<file path="src/rtl/spi_arbiter.sv">
// spi_arbiter: two-requester byte arbiter in front of an SPI byte engine.
// Define SPI_ARB_FIXED_PRIO_EN for fixed priority (requester 0 always wins).
module spi_arbiter (
  input  logic       FastClk,
  input  logic       Reset,
  input  logic [1:0] Req,
  input  logic [7:0] TxData0,
  input  logic [7:0] TxData1,
  input  logic [1:0] Last,
  output logic [1:0] Ack,
  output logic [7:0] RxData,
  output logic       Owner,
  output logic       Locked,
  output logic       SpiStart,
  output logic [7:0] SpiDataOut,
  output logic       SpiKeepCS,
  input  logic       SpiBusy,
  input  logic [7:0] SpiDataIn
);

  typedef enum logic [2:0] {
    IDLE,
    ISSUE,
    WAIT_BUSY,
    WAIT_DONE,
    LOCKED
  } state_t;

  state_t     state_q, state_d;
  logic       owner_q, owner_d;
  logic       locked_q, locked_d;
  logic       start_q, start_d;
  logic       keep_q, keep_d;
  logic [7:0] dout_q, dout_d;
  logic [7:0] rx_q, rx_d;
  logic [1:0] ack_q, ack_d;
  logic       grant;

  // Winner of an IDLE arbitration round
`ifdef SPI_ARB_FIXED_PRIO_EN
  assign grant = ~Req[0];
`else
  assign grant = (&Req) ? ~owner_q : ~Req[0];
`endif

  // Next-state and registered-output logic
  always_comb begin
    state_d  = state_q;
    owner_d  = owner_q;
    locked_d = locked_q;
    start_d  = 1'b0;
    keep_d   = keep_q;
    dout_d   = dout_q;
    rx_d     = rx_q;
    ack_d    = 2'b00;
    unique case (state_q)
      IDLE: begin
        if (!SpiBusy && (|Req)) begin
          owner_d = grant;
          state_d = ISSUE;
        end
      end
      ISSUE: begin
        start_d = 1'b1;
        dout_d  = owner_q ? TxData1 : TxData0;
        keep_d  = ~Last[owner_q];
        state_d = WAIT_BUSY;
      end
      WAIT_BUSY: begin
        if (SpiBusy) state_d = WAIT_DONE;
      end
      WAIT_DONE: begin
        if (!SpiBusy) begin
          rx_d     = SpiDataIn;
          ack_d    = owner_q ? 2'b10 : 2'b01;
          // Held CS of the finished byte decides whether the burst goes on
          locked_d = keep_q;
          state_d  = keep_q ? LOCKED : IDLE;
        end
      end
      LOCKED: begin
        if (Req[owner_q] && !SpiBusy) state_d = ISSUE;
      end
      default: state_d = IDLE;
    endcase
  end

  // State and output registers with synchronous reset
  always_ff @(posedge FastClk) begin
    if (Reset) begin
      state_q  <= IDLE;
      owner_q  <= 1'b1;
      locked_q <= 1'b0;
      start_q  <= 1'b0;
      keep_q   <= 1'b0;
      dout_q   <= 8'h00;
      rx_q     <= 8'h00;
      ack_q    <= 2'b00;
    end else begin
      state_q  <= state_d;
      owner_q  <= owner_d;
      locked_q <= locked_d;
      start_q  <= start_d;
      keep_q   <= keep_d;
      dout_q   <= dout_d;
      rx_q     <= rx_d;
      ack_q    <= ack_d;
    end
  end

  assign Ack        = ack_q;
  assign RxData     = rx_q;
  assign Owner      = owner_q;
  assign Locked     = locked_q;
  assign SpiStart   = start_q;
  assign SpiDataOut = dout_q;
  assign SpiKeepCS  = keep_q;

endmodule
</file>
<file path="config.mk">
export PLATFORM = asap7
export DESIGN_NAME = spi_arbiter
export DESIGN_NICKNAME = d
export VERILOG_FILES = /design/src/rtl/spi_arbiter.sv
export SDC_FILE = /design/constraint.sdc
export NUM_CORES = 1
export LEC_CHECK = 0
export ABC_CLOCK_PERIOD_IN_PS = 150
export BUFFER_PORTS_ARGS = -buffer_cell BUFx2_ASAP7_75t_R
export CORE_MARGIN = 1
export CORE_UTILIZATION = 28
export CORNER = BC
export DETAILED_ROUTE_END_ITERATION = 10
export GPL_ROUTABILITY_DRIVEN = 0
export PLACE_DENSITY = 0.65
export RECOVER_POWER = 50
export SLEW_MARGIN = 10
export SYNTH_ARGS = -nofsm -noshare
export SYNTH_HDL_FRONTEND = slang
export SYNTH_SLANG_ARGS = --single-unit
</file>
<file path="constraint.sdc">
# times in ps, capacitances in fF
create_clock -name FastClk -period 150 [get_ports FastClk]
set_input_delay 22.5 -clock FastClk [delete_from_list [all_inputs] [get_ports FastClk]]
set_output_delay 22.5 -clock FastClk [all_outputs]
set_load 1 [all_outputs]
</file>
<file path="asap7_excerpts/config.mk">
# From asap7/config.mk (excerpt)
# The design's config.mk overrides what is set with ?=.
export DONT_USE_CELLS          = *x1p*_ASAP7* *xp*_ASAP7*
export DONT_USE_CELLS          += SDF* ICG*
export IO_PLACER_H             ?= M4
export IO_PLACER_V             ?= M5
export PLACE_DENSITY ?= 0.60
export MIN_ROUTING_LAYER       ?= M2
export MIN_CLK_ROUTING_LAYER   ?= M4
export MAX_ROUTING_LAYER       ?= M7
</file>
<file path="asap7_excerpts/tech.lef">
# From asap7/lef/asap7_tech_1x_201209.lef (excerpt)
LAYER M1
  TYPE ROUTING ;
  DIRECTION VERTICAL ;
  PITCH 0.036 ;
  WIDTH 0.018 ;
END M1
LAYER M2
  TYPE ROUTING ;
  DIRECTION HORIZONTAL ;
  WIDTH 0.018 ;
  PITCH 0.045 0.036 ;
END M2
LAYER M3
  TYPE ROUTING ;
  DIRECTION VERTICAL ;
  PITCH 0.036 ;
  WIDTH 0.018 ;
END M3
LAYER M4
  TYPE ROUTING ;
  DIRECTION HORIZONTAL ;
  PITCH 0.048 ;
  WIDTH 0.024 ;
END M4
LAYER M5
  TYPE ROUTING ;
  DIRECTION VERTICAL ;
  PITCH 0.048 ;
  WIDTH 0.024 ;
END M5
LAYER M6
  TYPE ROUTING ;
  DIRECTION HORIZONTAL ;
  PITCH 0.064 ;
  WIDTH 0.032 ;
END M6
LAYER M7
  TYPE ROUTING ;
  DIRECTION VERTICAL ;
  PITCH 0.064 ;
  WIDTH 0.032 ;
  TYPE ROUTING ;
  DIRECTION VERTICAL ;
END M7
# From asap7/lef/asap7sc7p5t_28_R_1x_220121a.lef (excerpt)
SITE asap7sc7p5t
  CLASS CORE ;
  SIZE 0.054 BY 0.270 ;
END asap7sc7p5t
</file>
<file path="asap7_excerpts/setRC.tcl">
# From asap7/setRC.tcl (excerpt)
# Resistance in kohm and capacitance in fF, per um of wire. Final timing uses extracted values instead.
set_layer_rc -layer M2 -resistance 4.62311E-02 -capacitance 1.84542E-01
set_layer_rc -layer M3 -resistance 3.63251E-02 -capacitance 1.53955E-01
set_layer_rc -layer M4 -resistance 2.03083E-02 -capacitance 1.89434E-01
set_layer_rc -layer M5 -resistance 1.93005E-02 -capacitance 1.71593E-01
set_layer_rc -layer M6 -resistance 1.18619E-02 -capacitance 1.76146E-01
set_layer_rc -layer M7 -resistance 1.25311E-02 -capacitance 1.47030E-01
set_wire_rc -signal -resistance 3.23151E-02 -capacitance 1.73323E-01
set_wire_rc -clock -resistance 5.13971E-02 -capacitance 1.44549E-01
</file>
<file path="asap7_excerpts/cells.lib">
/* An excerpt, not the whole library; the values are those that the flow read. Cells: for some kinds
   of gate, the type with the most total area after synthesis of run 1. Some cells of the worst
   setup path after synthesis of run 1 are included. Some of that path's arcs have their delay
   table, in full. Further tables are examples, with their first few index points only. All files
   have the units and conditions of the first. Everything else is left out. */
/* asap7/lib/NLDM/asap7sc7p5t_AO_RVT_FF_nldm_211120.lib.gz */
library (asap7sc7p5t_AO_RVT_FF_nldm_211120) {
  delay_model : table_lookup;
  capacitive_load_unit (1,ff);
  leakage_power_unit : "1pW";
  time_unit : "1ps";
  voltage_unit : "1V";
  nom_temperature : 0;
  nom_voltage : 0.77;
  operating_conditions (PVT_0P77V_0C) {
    process : 1;
    temperature : 0;
    voltage : 0.77;
  }
  cell (AO21x1_ASAP7_75t_R) {
    area : 0.08748;
    leakage_power () {
      value : 82.0151;
    }
    pin (Y) {
      direction : output;
      function : "(A1 * A2) + (B)";
      max_capacitance : 46.08;
    }
    pin (A1) {
      direction : input;
      capacitance : 0.620008;
    }
    pin (A2) {
      direction : input;
      capacitance : 0.634173;
    }
    pin (B) {
      direction : input;
      capacitance : 0.634463;
    }
  }
}
/* asap7/lib/NLDM/asap7sc7p5t_INVBUF_RVT_FF_nldm_220122.lib.gz */
library (asap7sc7p5t_INVBUF_RVT_FF_nldm_211120) {
  lu_table_template (delay_template_7x7_x1) {
    variable_1 : input_net_transition;
    variable_2 : total_output_net_capacitance;
  }
  cell (BUFx6f_ASAP7_75t_R) {
    area : 0.1458;
    pin (Y) {
      direction : output;
      function : "A";
      max_capacitance : 184.32;
      timing () {
        related_pin : "A";
        timing_sense : positive_unate;
        timing_type : combinational;
        cell_fall (delay_template_7x7_x1) {
          index_1 ("5, 10, 20, 40, 80, 160, 320");
          index_2 ("2.88, 5.76, 11.52, 23.04, 46.08, 92.16, 184.32");
          values ( \
            "11.6621, 13.293, 16.0337, 20.8956, 30.1405, 48.369, 84.7359", \
            "13.3651, 14.9841, 17.745, 22.5971, 31.841, 50.0699, 86.4332", \
            "16.4406, 18.0847, 20.795, 25.6444, 34.9128, 53.1437, 89.5148", \
            "20.8547, 22.59, 25.426, 30.38, 39.6808, 57.9089, 94.2168", \
            "27.0463, 28.9333, 31.9833, 37.1106, 46.4456, 64.7215, 101.006", \
            "35.7222, 37.8226, 41.1084, 46.4533, 55.8543, 74.0139, 110.301", \
            "48.2373, 50.5824, 54.2681, 60.1279, 69.7688, 87.9994, 124.265" \
          );
        }
      }
    }
    pin (A) {
      direction : input;
      capacitance : 1.33316;
    }
  }
  cell (INVx1_ASAP7_75t_R) {
    area : 0.04374;
    leakage_power () {
      value : 32.6162;
    }
    pin (Y) {
      direction : output;
      function : "!A";
      max_capacitance : 46.08;
      timing () {
        related_pin : "A";
        timing_sense : negative_unate;
        timing_type : combinational;
        cell_rise (delay_template_7x7_x1) {
          index_1 ("5, 10, 20, 40, 80, 160, 320");
          index_2 ("0.72, 1.44, 2.88, 5.76, 11.52, 23.04, 46.08");
          values ( \
            "5.14806, 7.10554, 10.9386, 18.4988, 33.611, 63.8098, 124.057", \
            "6.61307, 8.77241, 12.5882, 20.1878, 35.2695, 65.3812, 125.717", \
            "8.68634, 11.5546, 16.0743, 23.6779, 38.7117, 68.7532, 129.057", \
            "11.5826, 15.3862, 21.4407, 30.6086, 45.8807, 76.0423, 136.01", \
            "15.5679, 20.7902, 28.861, 41.2033, 59.6935, 89.9615, 149.886", \
            "21.3729, 28.3053, 39.0587, 55.8996, 80.5968, 117.616, 178.899", \
            "30.1036, 39.2435, 53.6985, 75.924, 109.691, 159.007, 233.942" \
          );
        }
      }
    }
    pin (A) {
      direction : input;
      capacitance : 0.683716;
    }
  }
}
/* asap7/lib/NLDM/asap7sc7p5t_OA_RVT_FF_nldm_211120.lib.gz */
library (asap7sc7p5t_OA_RVT_FF_nldm_211120) {
  power_lut_template (power_template_7x7_x1) {
    variable_1 : input_transition_time;
    variable_2 : total_output_net_capacitance;
  }
  cell (OA211x2_ASAP7_75t_R) {
    area : 0.11664;
    leakage_power () {
      value : 109.87;
    }
    pin (Y) {
      direction : output;
      function : "(A1 * B * C) + (A2 * B * C)";
      max_capacitance : 92.16;
      internal_power () {
        related_pin : "C";
        when : "(!A1 * A2 * B)";
        rise_power (power_template_7x7_x1) {
          index_1 ("5, 10");
          index_2 ("1.44, 2.88, 5.76");
          values ( \
            "0.241871, 0.248194, 0.257926", \
            "0.239628, 0.245737, 0.255553" \
          );
        }
      }
    }
    pin (A1) {
      direction : input;
      capacitance : 0.541166;
    }
    pin (A2) {
      direction : input;
      capacitance : 0.570419;
    }
    pin (B) {
      direction : input;
      capacitance : 0.437017;
    }
    pin (C) {
      direction : input;
      capacitance : 0.447261;
    }
  }
}
/* asap7/lib/NLDM/asap7sc7p5t_SIMPLE_RVT_FF_nldm_211120.lib.gz */
library (asap7sc7p5t_SIMPLE_RVT_FF_nldm_250407) {
  cell (AND2x2_ASAP7_75t_R) {
    area : 0.08748;
    cell_leakage_power : 91.3895;
    leakage_power () {
      value : 91.3895;
    }
    pin (Y) {
      direction : output;
      function : "(A * B)";
      max_capacitance : 92.16;
    }
    pin (A) {
      direction : input;
      capacitance : 0.565527;
    }
    pin (B) {
      direction : input;
      capacitance : 0.577011;
    }
  }
}
/* asap7/lib/NLDM/asap7sc7p5t_SEQ_RVT_FF_nldm_220123.lib */
library (asap7sc7p5t_SEQ_RVT_FF_nldm_220123) {
  power_lut_template (passive_power_template_7x1) {
    variable_1 : input_transition_time;
  }
  cell (DFFHQNx1_ASAP7_75t_R) {
    area : 0.2916;
    leakage_power () {
      value : 150.698;
    }
    pin (QN) {
      direction : output;
      function : "IQN";
      max_capacitance : 46.08;
    }
    pin (CLK) {
      direction : input;
      capacitance : 0.52201;
      internal_power () {
        when : "(!D * !QN)";
        fall_power (passive_power_template_7x1) {
          index_1 ("5, 10");
          values ( \
            "0.729938, 0.724046" \
          );
        }
      }
    }
    pin (D) {
      direction : input;
      capacitance : 0.62135;
    }
    ff (IQN,IQNN) {
      clocked_on : "CLK";
      next_state : "!D";
    }
  }
}
</file>
Use of the excerpt's cells after synthesis of run 1:

Cells by type
* DFFHQNx1: number 25, total area 7.290 um^2
* OA211x2: number 19, total area 2.216 um^2
* INVx1: number 30, total area 1.312 um^2
* AO21x1: number 12, total area 1.050 um^2
* AND2x2: number 11, total area 0.962 um^2
* BUFx6f: number 3, total area 0.437 um^2
* types not in the excerpt (15): number 44, total area 4.039 um^2
* total: number 144, total area 17.306 um^2

Worst setup path after synthesis of run 1, arc by arc:

No wires, ideal clock.

* kind: register to register
* launch clock arrival: 0.0 ps

Arcs
* DFFHQNx1: timing arc CLK->QN, transitions rise->rise, slew at the input 0.0 ps, load capacitance 3.16 fF, arc delay 41.9 ps
* INVx1: timing arc A->Y, transitions rise->fall, slew at the input 27.5 ps, load capacitance 2.49 fF, arc delay 14.7 ps
* OR4x2: timing arc A->Y, transitions fall->fall, slew at the input 18.3 ps, load capacitance 3.04 fF, arc delay 34.7 ps
* BUFx6f: timing arc A->Y, transitions fall->fall, slew at the input 16.4 ps, load capacitance 7.17 fF, arc delay 17.6 ps
* INVx1: timing arc A->Y, transitions fall->rise, slew at the input 9.7 ps, load capacitance 5.21 fF, arc delay 18.6 ps
* OA211x2: timing arc A2->Y, transitions rise->rise, slew at the input 32.6 ps, load capacitance 0.62 fF, arc delay 23.9 ps

* arrival time: 151.4 ps
* data required time: 134.8 ps
* setup slack: -16.6 ps

==> results.tsv, run 1 <==
metric	value	unit
routed-wl-m4	30	um
avgSynthCellArea	0.120	um^2
highest_layer	M5	
ir_drop	0.00598	V
fmax	6.41	GHz
core-area	59.2	um^2
drive_gt1_share	58.2	%
drc	0	
route.m3.wl	161	um
ys_seq_elements	25	
maxCapViolCount	0	
initialDrtViolationCount	19	
syn_area	17.3	um^2
fillers	317	
antenna_left	0	
violations	setup timing	
cts_buffers	3	
hold_class	in2reg	
ys_seq_area_share	42.1	%
post-route-period-util	104	%
die_x	9.86	um
layout_commonest_cell	BUFx2	
yosysTopAreaCell	DFFHQNx1	
grt_pass1_wl	600	um
wl_m2	153	um
setup.worst_path.start_class	register	
worstMarginPinSlew	33.2	ps
maxSlewViolCount	0	
drt-wirelength-per-cell	1.42	um
die_area	97.2	um^2
synth_area_leaders	DFFHQNx1 (42%), OA211x2 (13%), INVx1 (7.6%), AO21x1 (6.1%), AND2x2 (5.6%)	
skew	3.85	ps
p_total	758	uW
grt_util_all_layers	4.77	%
grt_pass1_vias	1344	
crit_path_end_kind	register	
layout.nets	240	
via_per_inst	5.25	
grt_max_degree	20	
synth_top_area_share	42.1	%
place_hpwl	279	um
final_cells	264	
ys.warnings.count	1	
globalRoute.totalOverflow	0	
postSynthCellCount	144	
worstPathArrival	198	ps
path_class	reg2reg	
crit_required	192	ps
cts_tree	done	
area_growth	39.1	%
num_antenna_cells	0	
ios	53	
period_needed	156	ps
clkLatencyLatePin	37	ps
clk_pin_slew	33	ps
power_density	31500	nW/um^2
synth.net_count	175	
clockBufferDepth	2	
hold_violations	0	
ys_types	21	
max_slew_margin	89.6	%
die_y	9.86	um
htree_num_levels	1	
cts-root-buf	BUFx2	
cts.sinks	25	
drt_wl_total	376	um
setup_violations	18	
io_buffers	52	
firstDrtPassIters	2	
final_cell_mix	BUFx2 (57), INVx1 (28), DFFHQNx1 (23)	
dp.cells	253	
initial_core_util	29.2	%
rsz0062_at_grt	yes	
final.setup.worst_slack	-6.07	ps
outcome	finished with violations	
vias	1385	
cp_max_fo	5	
row_count	28	
leakagePower	16.0	nW
## routing by layer
metal | track usage (%) | up-vias
M1 | - | 596
M5 | 3.30 | 0
M7 | 0 | -
M4 | 1.50 | 34
M3 | 8.41 | 79
M6 | 0 | 0
M2 | 10.3 | 676
## cell usage after synthesis, drive strengths merged
library cell   n
NAND2         11
OR2            9
DFFHQN        25
INV           30
AND2          11
AO21          12
OAI22          1
AND3           3
OA21           3
AND4           2
OAI21          1
OR3            3
OR4            2
OA211         19
NOR2           2
BUF            9
OR5            1
## timing repair
item,CTS,global route
endpoints found under the setup margin,21,20
setup buffers,3,1
gates resized for setup,4,2
pin swaps,10,3
endpoints found under the hold margin,2,0
hold buffers,1,0
cloned,1,1
## where the power goes
group,switching (mW),internal (mW)
clock network,0.0795,0.0728
logic,0.112,0.154
registers,0.0274,0.312
## logic make-up (layout without fill, tap and decap cells)
kind of cell | after synthesis | count (layout) | synth area share [%]
AND/OR/NAND/NOR | 44 | 45 | 22.9
flip-flops | 25 | 25 | 42.1
AO/OA/AOI/OAI | 36 | 36 | 22.2
buffers and inverters | 39 | 102 | 12.8
## stage by stage
step                      TNS, ps  util (%)  area (um^2)  setup WS, ps  hold WS [ps]
after CTS                   -17.3      40.3         23.8         -4.67          6.80
final                       -42.2      40.7         24.1         -6.07          7.89
after global placement       -166      38.5         22.8         -13.6          37.7
after detailed placement     -208      38.5         22.8         -16.7          37.7
after global routing         -124      40.7         24.1         -8.43          6.89
after floorplan             -44.9         -         17.4         -6.15          18.9
## layout make-up
class | count | area, um^2 | share of cell area [%]
well taps | 56 | 1.63 | 6.78
clock buffers | 4 | 0.452 | 1.88
multi-input cells | 81 | 7.92 | 32.9
flip-flops and latches | 25 | 7.32 | 30.4
inverters | 30 | 1.36 | 5.63
repair buffers | 68 | 5.39 | 22.4
## flip-flops by register name, indices dropped and copies added (netlist names)
register and flops:
Locked 1, RxData 8, Ack 2, SpiKeepCS 1, Owner 1, state_q 3, SpiStart 1, SpiDataOut 8
## worst max-delay path: stages, from the launching register on
cell      delay, ps
DFFHQNx2         54
OA21x2           18
OA21x2           16
OR4x1            28
OA211x2          27
OA21x2           17
## final timing paths
kind	startpoint	end	slack [ps]	cells after the start
max	state_q[1]	state_q[0]	-6	5
min	Reset	SpiStart	8	3
max reg2reg	state_q[1]	state_q[0]	-6	5
min reg2reg	SpiKeepCS	state_q[2]	51	2
No activity file was read; power rests on OpenSTA's default activity.
==> run 2, diff against run 1 <==
--- a/config.mk
+++ b/config.mk
@@ -14,6 +14,7 @@
 export GPL_ROUTABILITY_DRIVEN = 0
 export PLACE_DENSITY = 0.65
 export RECOVER_POWER = 50
+export SETUP_SLACK_MARGIN = 20.0
 export SLEW_MARGIN = 10
 export SYNTH_ARGS = -nofsm -noshare
 export SYNTH_HDL_FRONTEND = slang
==> run 2 against run 1 <==
Net effect: the run still ends with setup timing unresolved; core utilization increased by 1.4 points; count of clock-buffer cells in the layout unchanged; die area unchanged; combinational power increased by 17%; register-to-register slack about the same; worst hold slack improved by 0.39 ps.
==> results.tsv, run 2 (synthesis results as in run 1) <==
metric	value	unit
p_switching	224	uW
cts-root-buf	BUFx2	
vias	1411	
die_y	9.86	um
path_class	reg2reg	
io_buffers	52	
clkLatencyLatePin	37	ps
final_cells	271	
drive_gt1_share	60.0	%
via_per_inst	5.21	
p_int	569	uW
fillers	332	
worstMarginPinSlew	40.3	ps
grt_util_all_layers	4.75	%
layout.nets	247	
die_area	97.2	um^2
drt_wl_total	368	um
routed-wl-m4	31	um
dp_slack	-15.4	ps
pwr-share-seq	42.2	%
power_density	31900	nW/um^2
htree_num_levels	1	
layout_commonest_cell	BUFx2	
firstDrtPassIters	4	
grt_pass1_vias	1380	
cp_max_fo	13	
hold_class	in2reg	
cts_tree	done	
clockBufferDepth	2	
grt_max_degree	15	
swShare	28.3	%
die_x	9.86	um
crit_required	179	ps
ios	53	
rsz0062_at_grt	yes	
wl_m2	154	um
maxSlewViolCount	0	
worstPathArrival	186	ps
slowest_stage	DFFHQNx2	
area_growth	43.7	%
initialDrtViolationCount	42	
multiInputGateArea	7.92	um^2
maxCapViolCount	0	
final_cell_mix	BUFx2 (53), INVx1 (28), DFFHQNx1 (24)	
max_slew_margin	87.4	%
worst-r2r-setup-slack	-7	ps
row_count	28	
crit_path_end_kind	register	
setup_violations	18	
place_hpwl	273	um
drt-wirelength-per-cell	1.36	um
skew	3.74	ps
hold_violations	0	
antenna_left	0	
crit_chain	OR4x2 -> BUFx3 -> OAI22x1 -> AND2x2	
fmax	6.39	GHz
slowest_delay	53	ps
grt_pass1_wl	593	um
clk_pin_slew	31	ps
combPwrFrac	39.0	%
num_antenna_cells	0	
ir_drop	0.00604	V
initial_core_util	29.2	%
setup.worst_path.start_class	register	
globalRoute.totalOverflow	0	
leakagePower	17.0	nW
core-area	59.2	um^2
cts_buffers	3	
period_needed	157	ps
cts.sinks	25	
drc	0	
dp.cells	253	
final.setup.worst_slack	-6.53	ps
violations	setup timing	
ff_latch_area	7.30	um^2
post-route-period-util	104	%
route.m3.wl	151	um
outcome	finished with violations	
clkPwrFrac	18.8	%
run 2: path summary, 6_finish.rpt:
| kind | startpoint | to | depth (start not counted) |
|---|---|---|---|
| setup / recovery | state_q[1] | state_q[2] | 4 |
| hold / removal | Reset | SpiStart | 3 |
| setup reg to reg | state_q[1] | state_q[2] | 4 |
| hold reg to reg | RxData[6] | RxData[6] | 2 |
run 2: critical path, delay by kind of cell (launching register included):
family / cells / cell delay (ps)
and+or+nand+nor: 2 / 63
DFF: 1 / 53
buffers and inverters: 1 / 21
AOI/OAI and AO/OA: 1 / 8
run 2: power by group through the flow:
| stage | Sequential, mW | Combinational (mW) | Clock (mW) |
|---|---|---|---|
| after detailed placement | 0.349 | 0.246 | 0 |
| after global routing | 0.337 | 0.325 | 0.158 |
| after CTS | 0.336 | 0.278 | 0.152 |
| after floorplan | 0.341 | 0.200 | 0 |
| after global placement | 0.349 | 0.244 | 0 |
| final | 0.335 | 0.310 | 0.149 |
run 2: stage by stage:
stage          power, mW  area (um^2)  setup TNS [ps]  hold WS [ps]  utilization (%)
3_3_place_gp       0.593         22.8            -177          37.8             38.5
2_1_floorplan      0.542         17.5           -44.7          18.9                -
6_report           0.793         24.9           -51.4          8.28             42.0
5_1_grt            0.820         24.9            -144          6.47             42.0
4_1_cts            0.766         24.1           -58.8          7.04             40.8
3_5_place_dp       0.594         22.8            -187          38.1             38.5
run 2: layout make-up:
class | count | area share, %
clock buffers | 4 | 1.82
well taps | 56 | 6.57
multi-input cells | 80 | 31.8
inverters | 30 | 5.45
repair buffers | 76 | 25.0
flip-flops and latches | 25 | 29.4
run 2: routing by layer:
layer | share of wire, % | global-route usage (%)
M3 | 41 | 8.29
M4 | 8.4 | 1.71
M2 | 42 | 10.2
M6 | 0 | 0
M5 | 8.2 | 3.25
M7 | 0 | 0
run 2: timing repair:
item	4_1_cts	5_1_grt
hold buffers	1	0
endpoints found under the hold margin	2	0
cloned	1	1
gates resized for setup	7	7
setup buffers	6	5
pin swaps	4	1
setup endpoints to repair	26	30
==> run 3, diff against run 2 <==
==> config.mk (replaced) <==
export PLATFORM = asap7
export DESIGN_NAME = spi_arbiter
export DESIGN_NICKNAME = d
export VERILOG_FILES = /design/src/rtl/spi_arbiter.sv
export SDC_FILE = /design/constraint.sdc
export NUM_CORES = 1
export LEC_CHECK = 0
export ABC_CLOCK_PERIOD_IN_PS = 150
export BUFFER_PORTS_ARGS = -buffer_cell BUFx3_ASAP7_75t_R
export CELL_PAD_IN_SITES_DETAIL_PLACEMENT = 0
export CELL_PAD_IN_SITES_GLOBAL_PLACEMENT = 1
export CORE_MARGIN = 1
export CORE_UTILIZATION = 28
export CORNER = BC
export DETAILED_ROUTE_END_ITERATION = 10
export GPL_ROUTABILITY_DRIVEN = 0
export PLACE_DENSITY = 0.78
export RECOVER_POWER = 50
export SETUP_SLACK_MARGIN = 20.0
export SLEW_MARGIN = 20
export SYNTH_ARGS = -nofsm -noshare
export SYNTH_HDL_FRONTEND = slang
export SYNTH_SLANG_ARGS = --single-unit
==> run 3 against run 2 <==
Net effect: the flow still finishes with violations (setup timing); final area grew 3.6%; clock power is essentially flat; total power grew 3.0%; register-to-register slack gained 2 ps; critical path depth grew 1; critical path type unchanged; wire length grew 1.9%; first-iteration DRC count shrank 48%; worst hold slack lost 4.1 ps; sequential cell count is the same; critical endpoint is now state_q[0]; maximum frequency grew 1.1%; die area is the same; via count grew 0.35%.
==> results.tsv, run 3 (synthesis results as in run 1) <==
metric	value	unit
outcome	finished with violations	
violations	setup timing	
ir_drop	0.00636	V
regToRegEndpoint	state_q[0]	
core-area	59.2	um^2
grt_util_all_layers	4.87	%
cts-root-buf	BUFx2	
antenna_left	0	
htree_num_levels	1	
setup.worst_path.start_class	register	
area_growth	48.9	%
post-route-period-util	103	%
crit_chain	OA21x2 -> OA21x2 -> OR4x1 -> OA211x2 -> OA21x2	
fmax	6.46	GHz
die_y	9.86	um
route.m3.wl	156	um
grt_max_degree	15	
firstDrtPassIters	3	
dp_slack	-13.2	ps
final_cells	273	
reg2reg_depth	5	
p_total	816	uW
drc	0	
via_per_inst	5.19	
leakagePower	18.4	nW
cp_max_fo	6	
die_x	9.86	um
drt_wl_total	375	um
ff_latch_area	7.32	um^2
cts.sinks	25	
setup_violations	10	
vias	1416	
layout.nets	249	
slowest_delay	55	ps
period_needed	155	ps
path_class	reg2reg	
drt-wirelength-per-cell	1.37	um
maxSlewViolCount	0	
die_area	97.2	um^2
post_dp_cell_area	23.7	um^2
grt_pass1_wl	608	um
io_buffers	52	
skew	2.89	ps
hold_violations	0	
hold_class	in2reg	
rsz0062_at_grt	yes	
power_density	31700	nW/um^2
crit_required	191	ps
r2r_start	state_q[1]	
cpMostUsedCell	OA21x2	
startpoint	state_q[1]	
layout_commonest_cell	BUFx3	
highest_layer	M5	
fillers	345	
slowest_stage	DFFHQNx2	
globalRoute.totalOverflow	0	
worst-r2r-setup-slack	-5	ps
worstMarginPinSlew	36.3	ps
initial_core_util	29.2	%
crit_end	state_q[0]	
max_slew_margin	88.7	%
clockBufferDepth	2	
fin_area	25.8	um^2
crit_path_end_kind	register	
wl_m2	163	um
place_hpwl	277	um
setup_tns	-12.9	ps
routed-wl-m4	26	um
ios	53	
final_cell_mix	BUFx3 (55), INVx1 (28), DFFHQNx1 (23)	
cts_buffers	3	
cts_tree	done	
num_antenna_cells	0	
maxCapViolCount	0	
grt_pass1_vias	1427	
row_count	28	
multiInputGateArea	8.09	um^2
initialDrtViolationCount	22	
clkLatencyLatePin	37	ps
final.setup.worst_slack	-4.83	ps
worstPathArrival	196	ps
dp.cells	254	
clk_pin_slew	32	ps
drive_gt1_share	60.8	%
[run 3: cell types whose count changed in the layout (fill, tap and decap cells not counted), sizes merged]
cell,change
INV,+1
OR4,+1
[run 3: power breakdown]
| part | internal, mW | total [mW] | switching (mW) |
|---|---|---|---|
| sequential | 0.312 | 0.338 | 0.0261 |
| clock | 0.0729 | 0.152 | 0.0792 |
| combinational | 0.200 | 0.326 | 0.125 |
[run 3: cell type report]
| class | instances | share of cell area (%) |
|---|---|---|
| inverter | 30 | 5.26 |
| sequential | 25 | 28.4 |
| tap | 56 | 6.34 |
| timing repair buffer | 76 | 26.6 |
| clock buffer | 4 | 1.75 |
| timing repair inverter | 1 | 0.226 |
| multi-input combinational | 81 | 31.4 |
[run 3: critical path, delay by kind of cell (launching register included)]
family          cells  cell delay (ps)
compound gates      4               78
flops               1               55
simple gates        1               26
[run 3: metal layers]
metal  global-route usage (%)  vias to the layer above
M7                          0                        -
M6                          0                        0
M5                       2.99                        0
M4                       1.50                       35
M3                       8.44                       73
M2                       11.1                      694
M1                          -                      614
[run 3: worst min-delay path by stage]
stage               start        to  slack [ps]  cells after the start
finish              Reset  SpiStart           4                      3
global route        Reset  SpiStart           3                      3
CTS                 Reset  SpiStart           4                      3
detailed placement  Reset  SpiStart          35                      2
global placement    Reset  SpiStart          35                      2
floorplan           Reset  SpiStart          19                      1
[run 3: timing repair]
action	in CTS	in global routing
setup buffers	6	4
setup endpoints to repair	26	29
cloned	2	2
hold buffers	1	0
pin swaps	16	12
gates resized for setup	8	6
hold endpoints to repair	3	0
[run 3: per-stage QoR]
| step | utilization, % | hold slack [ps] |
|---|---|---|
| after detailed placement | 40.0 | 34.7 |
| after global routing | 43.5 | 3.32 |
| after CTS | 42.5 | 3.68 |
| after global placement | 40.0 | 35.0 |
| final | 43.5 | 4.16 |
| after floorplan | - | 18.9 |
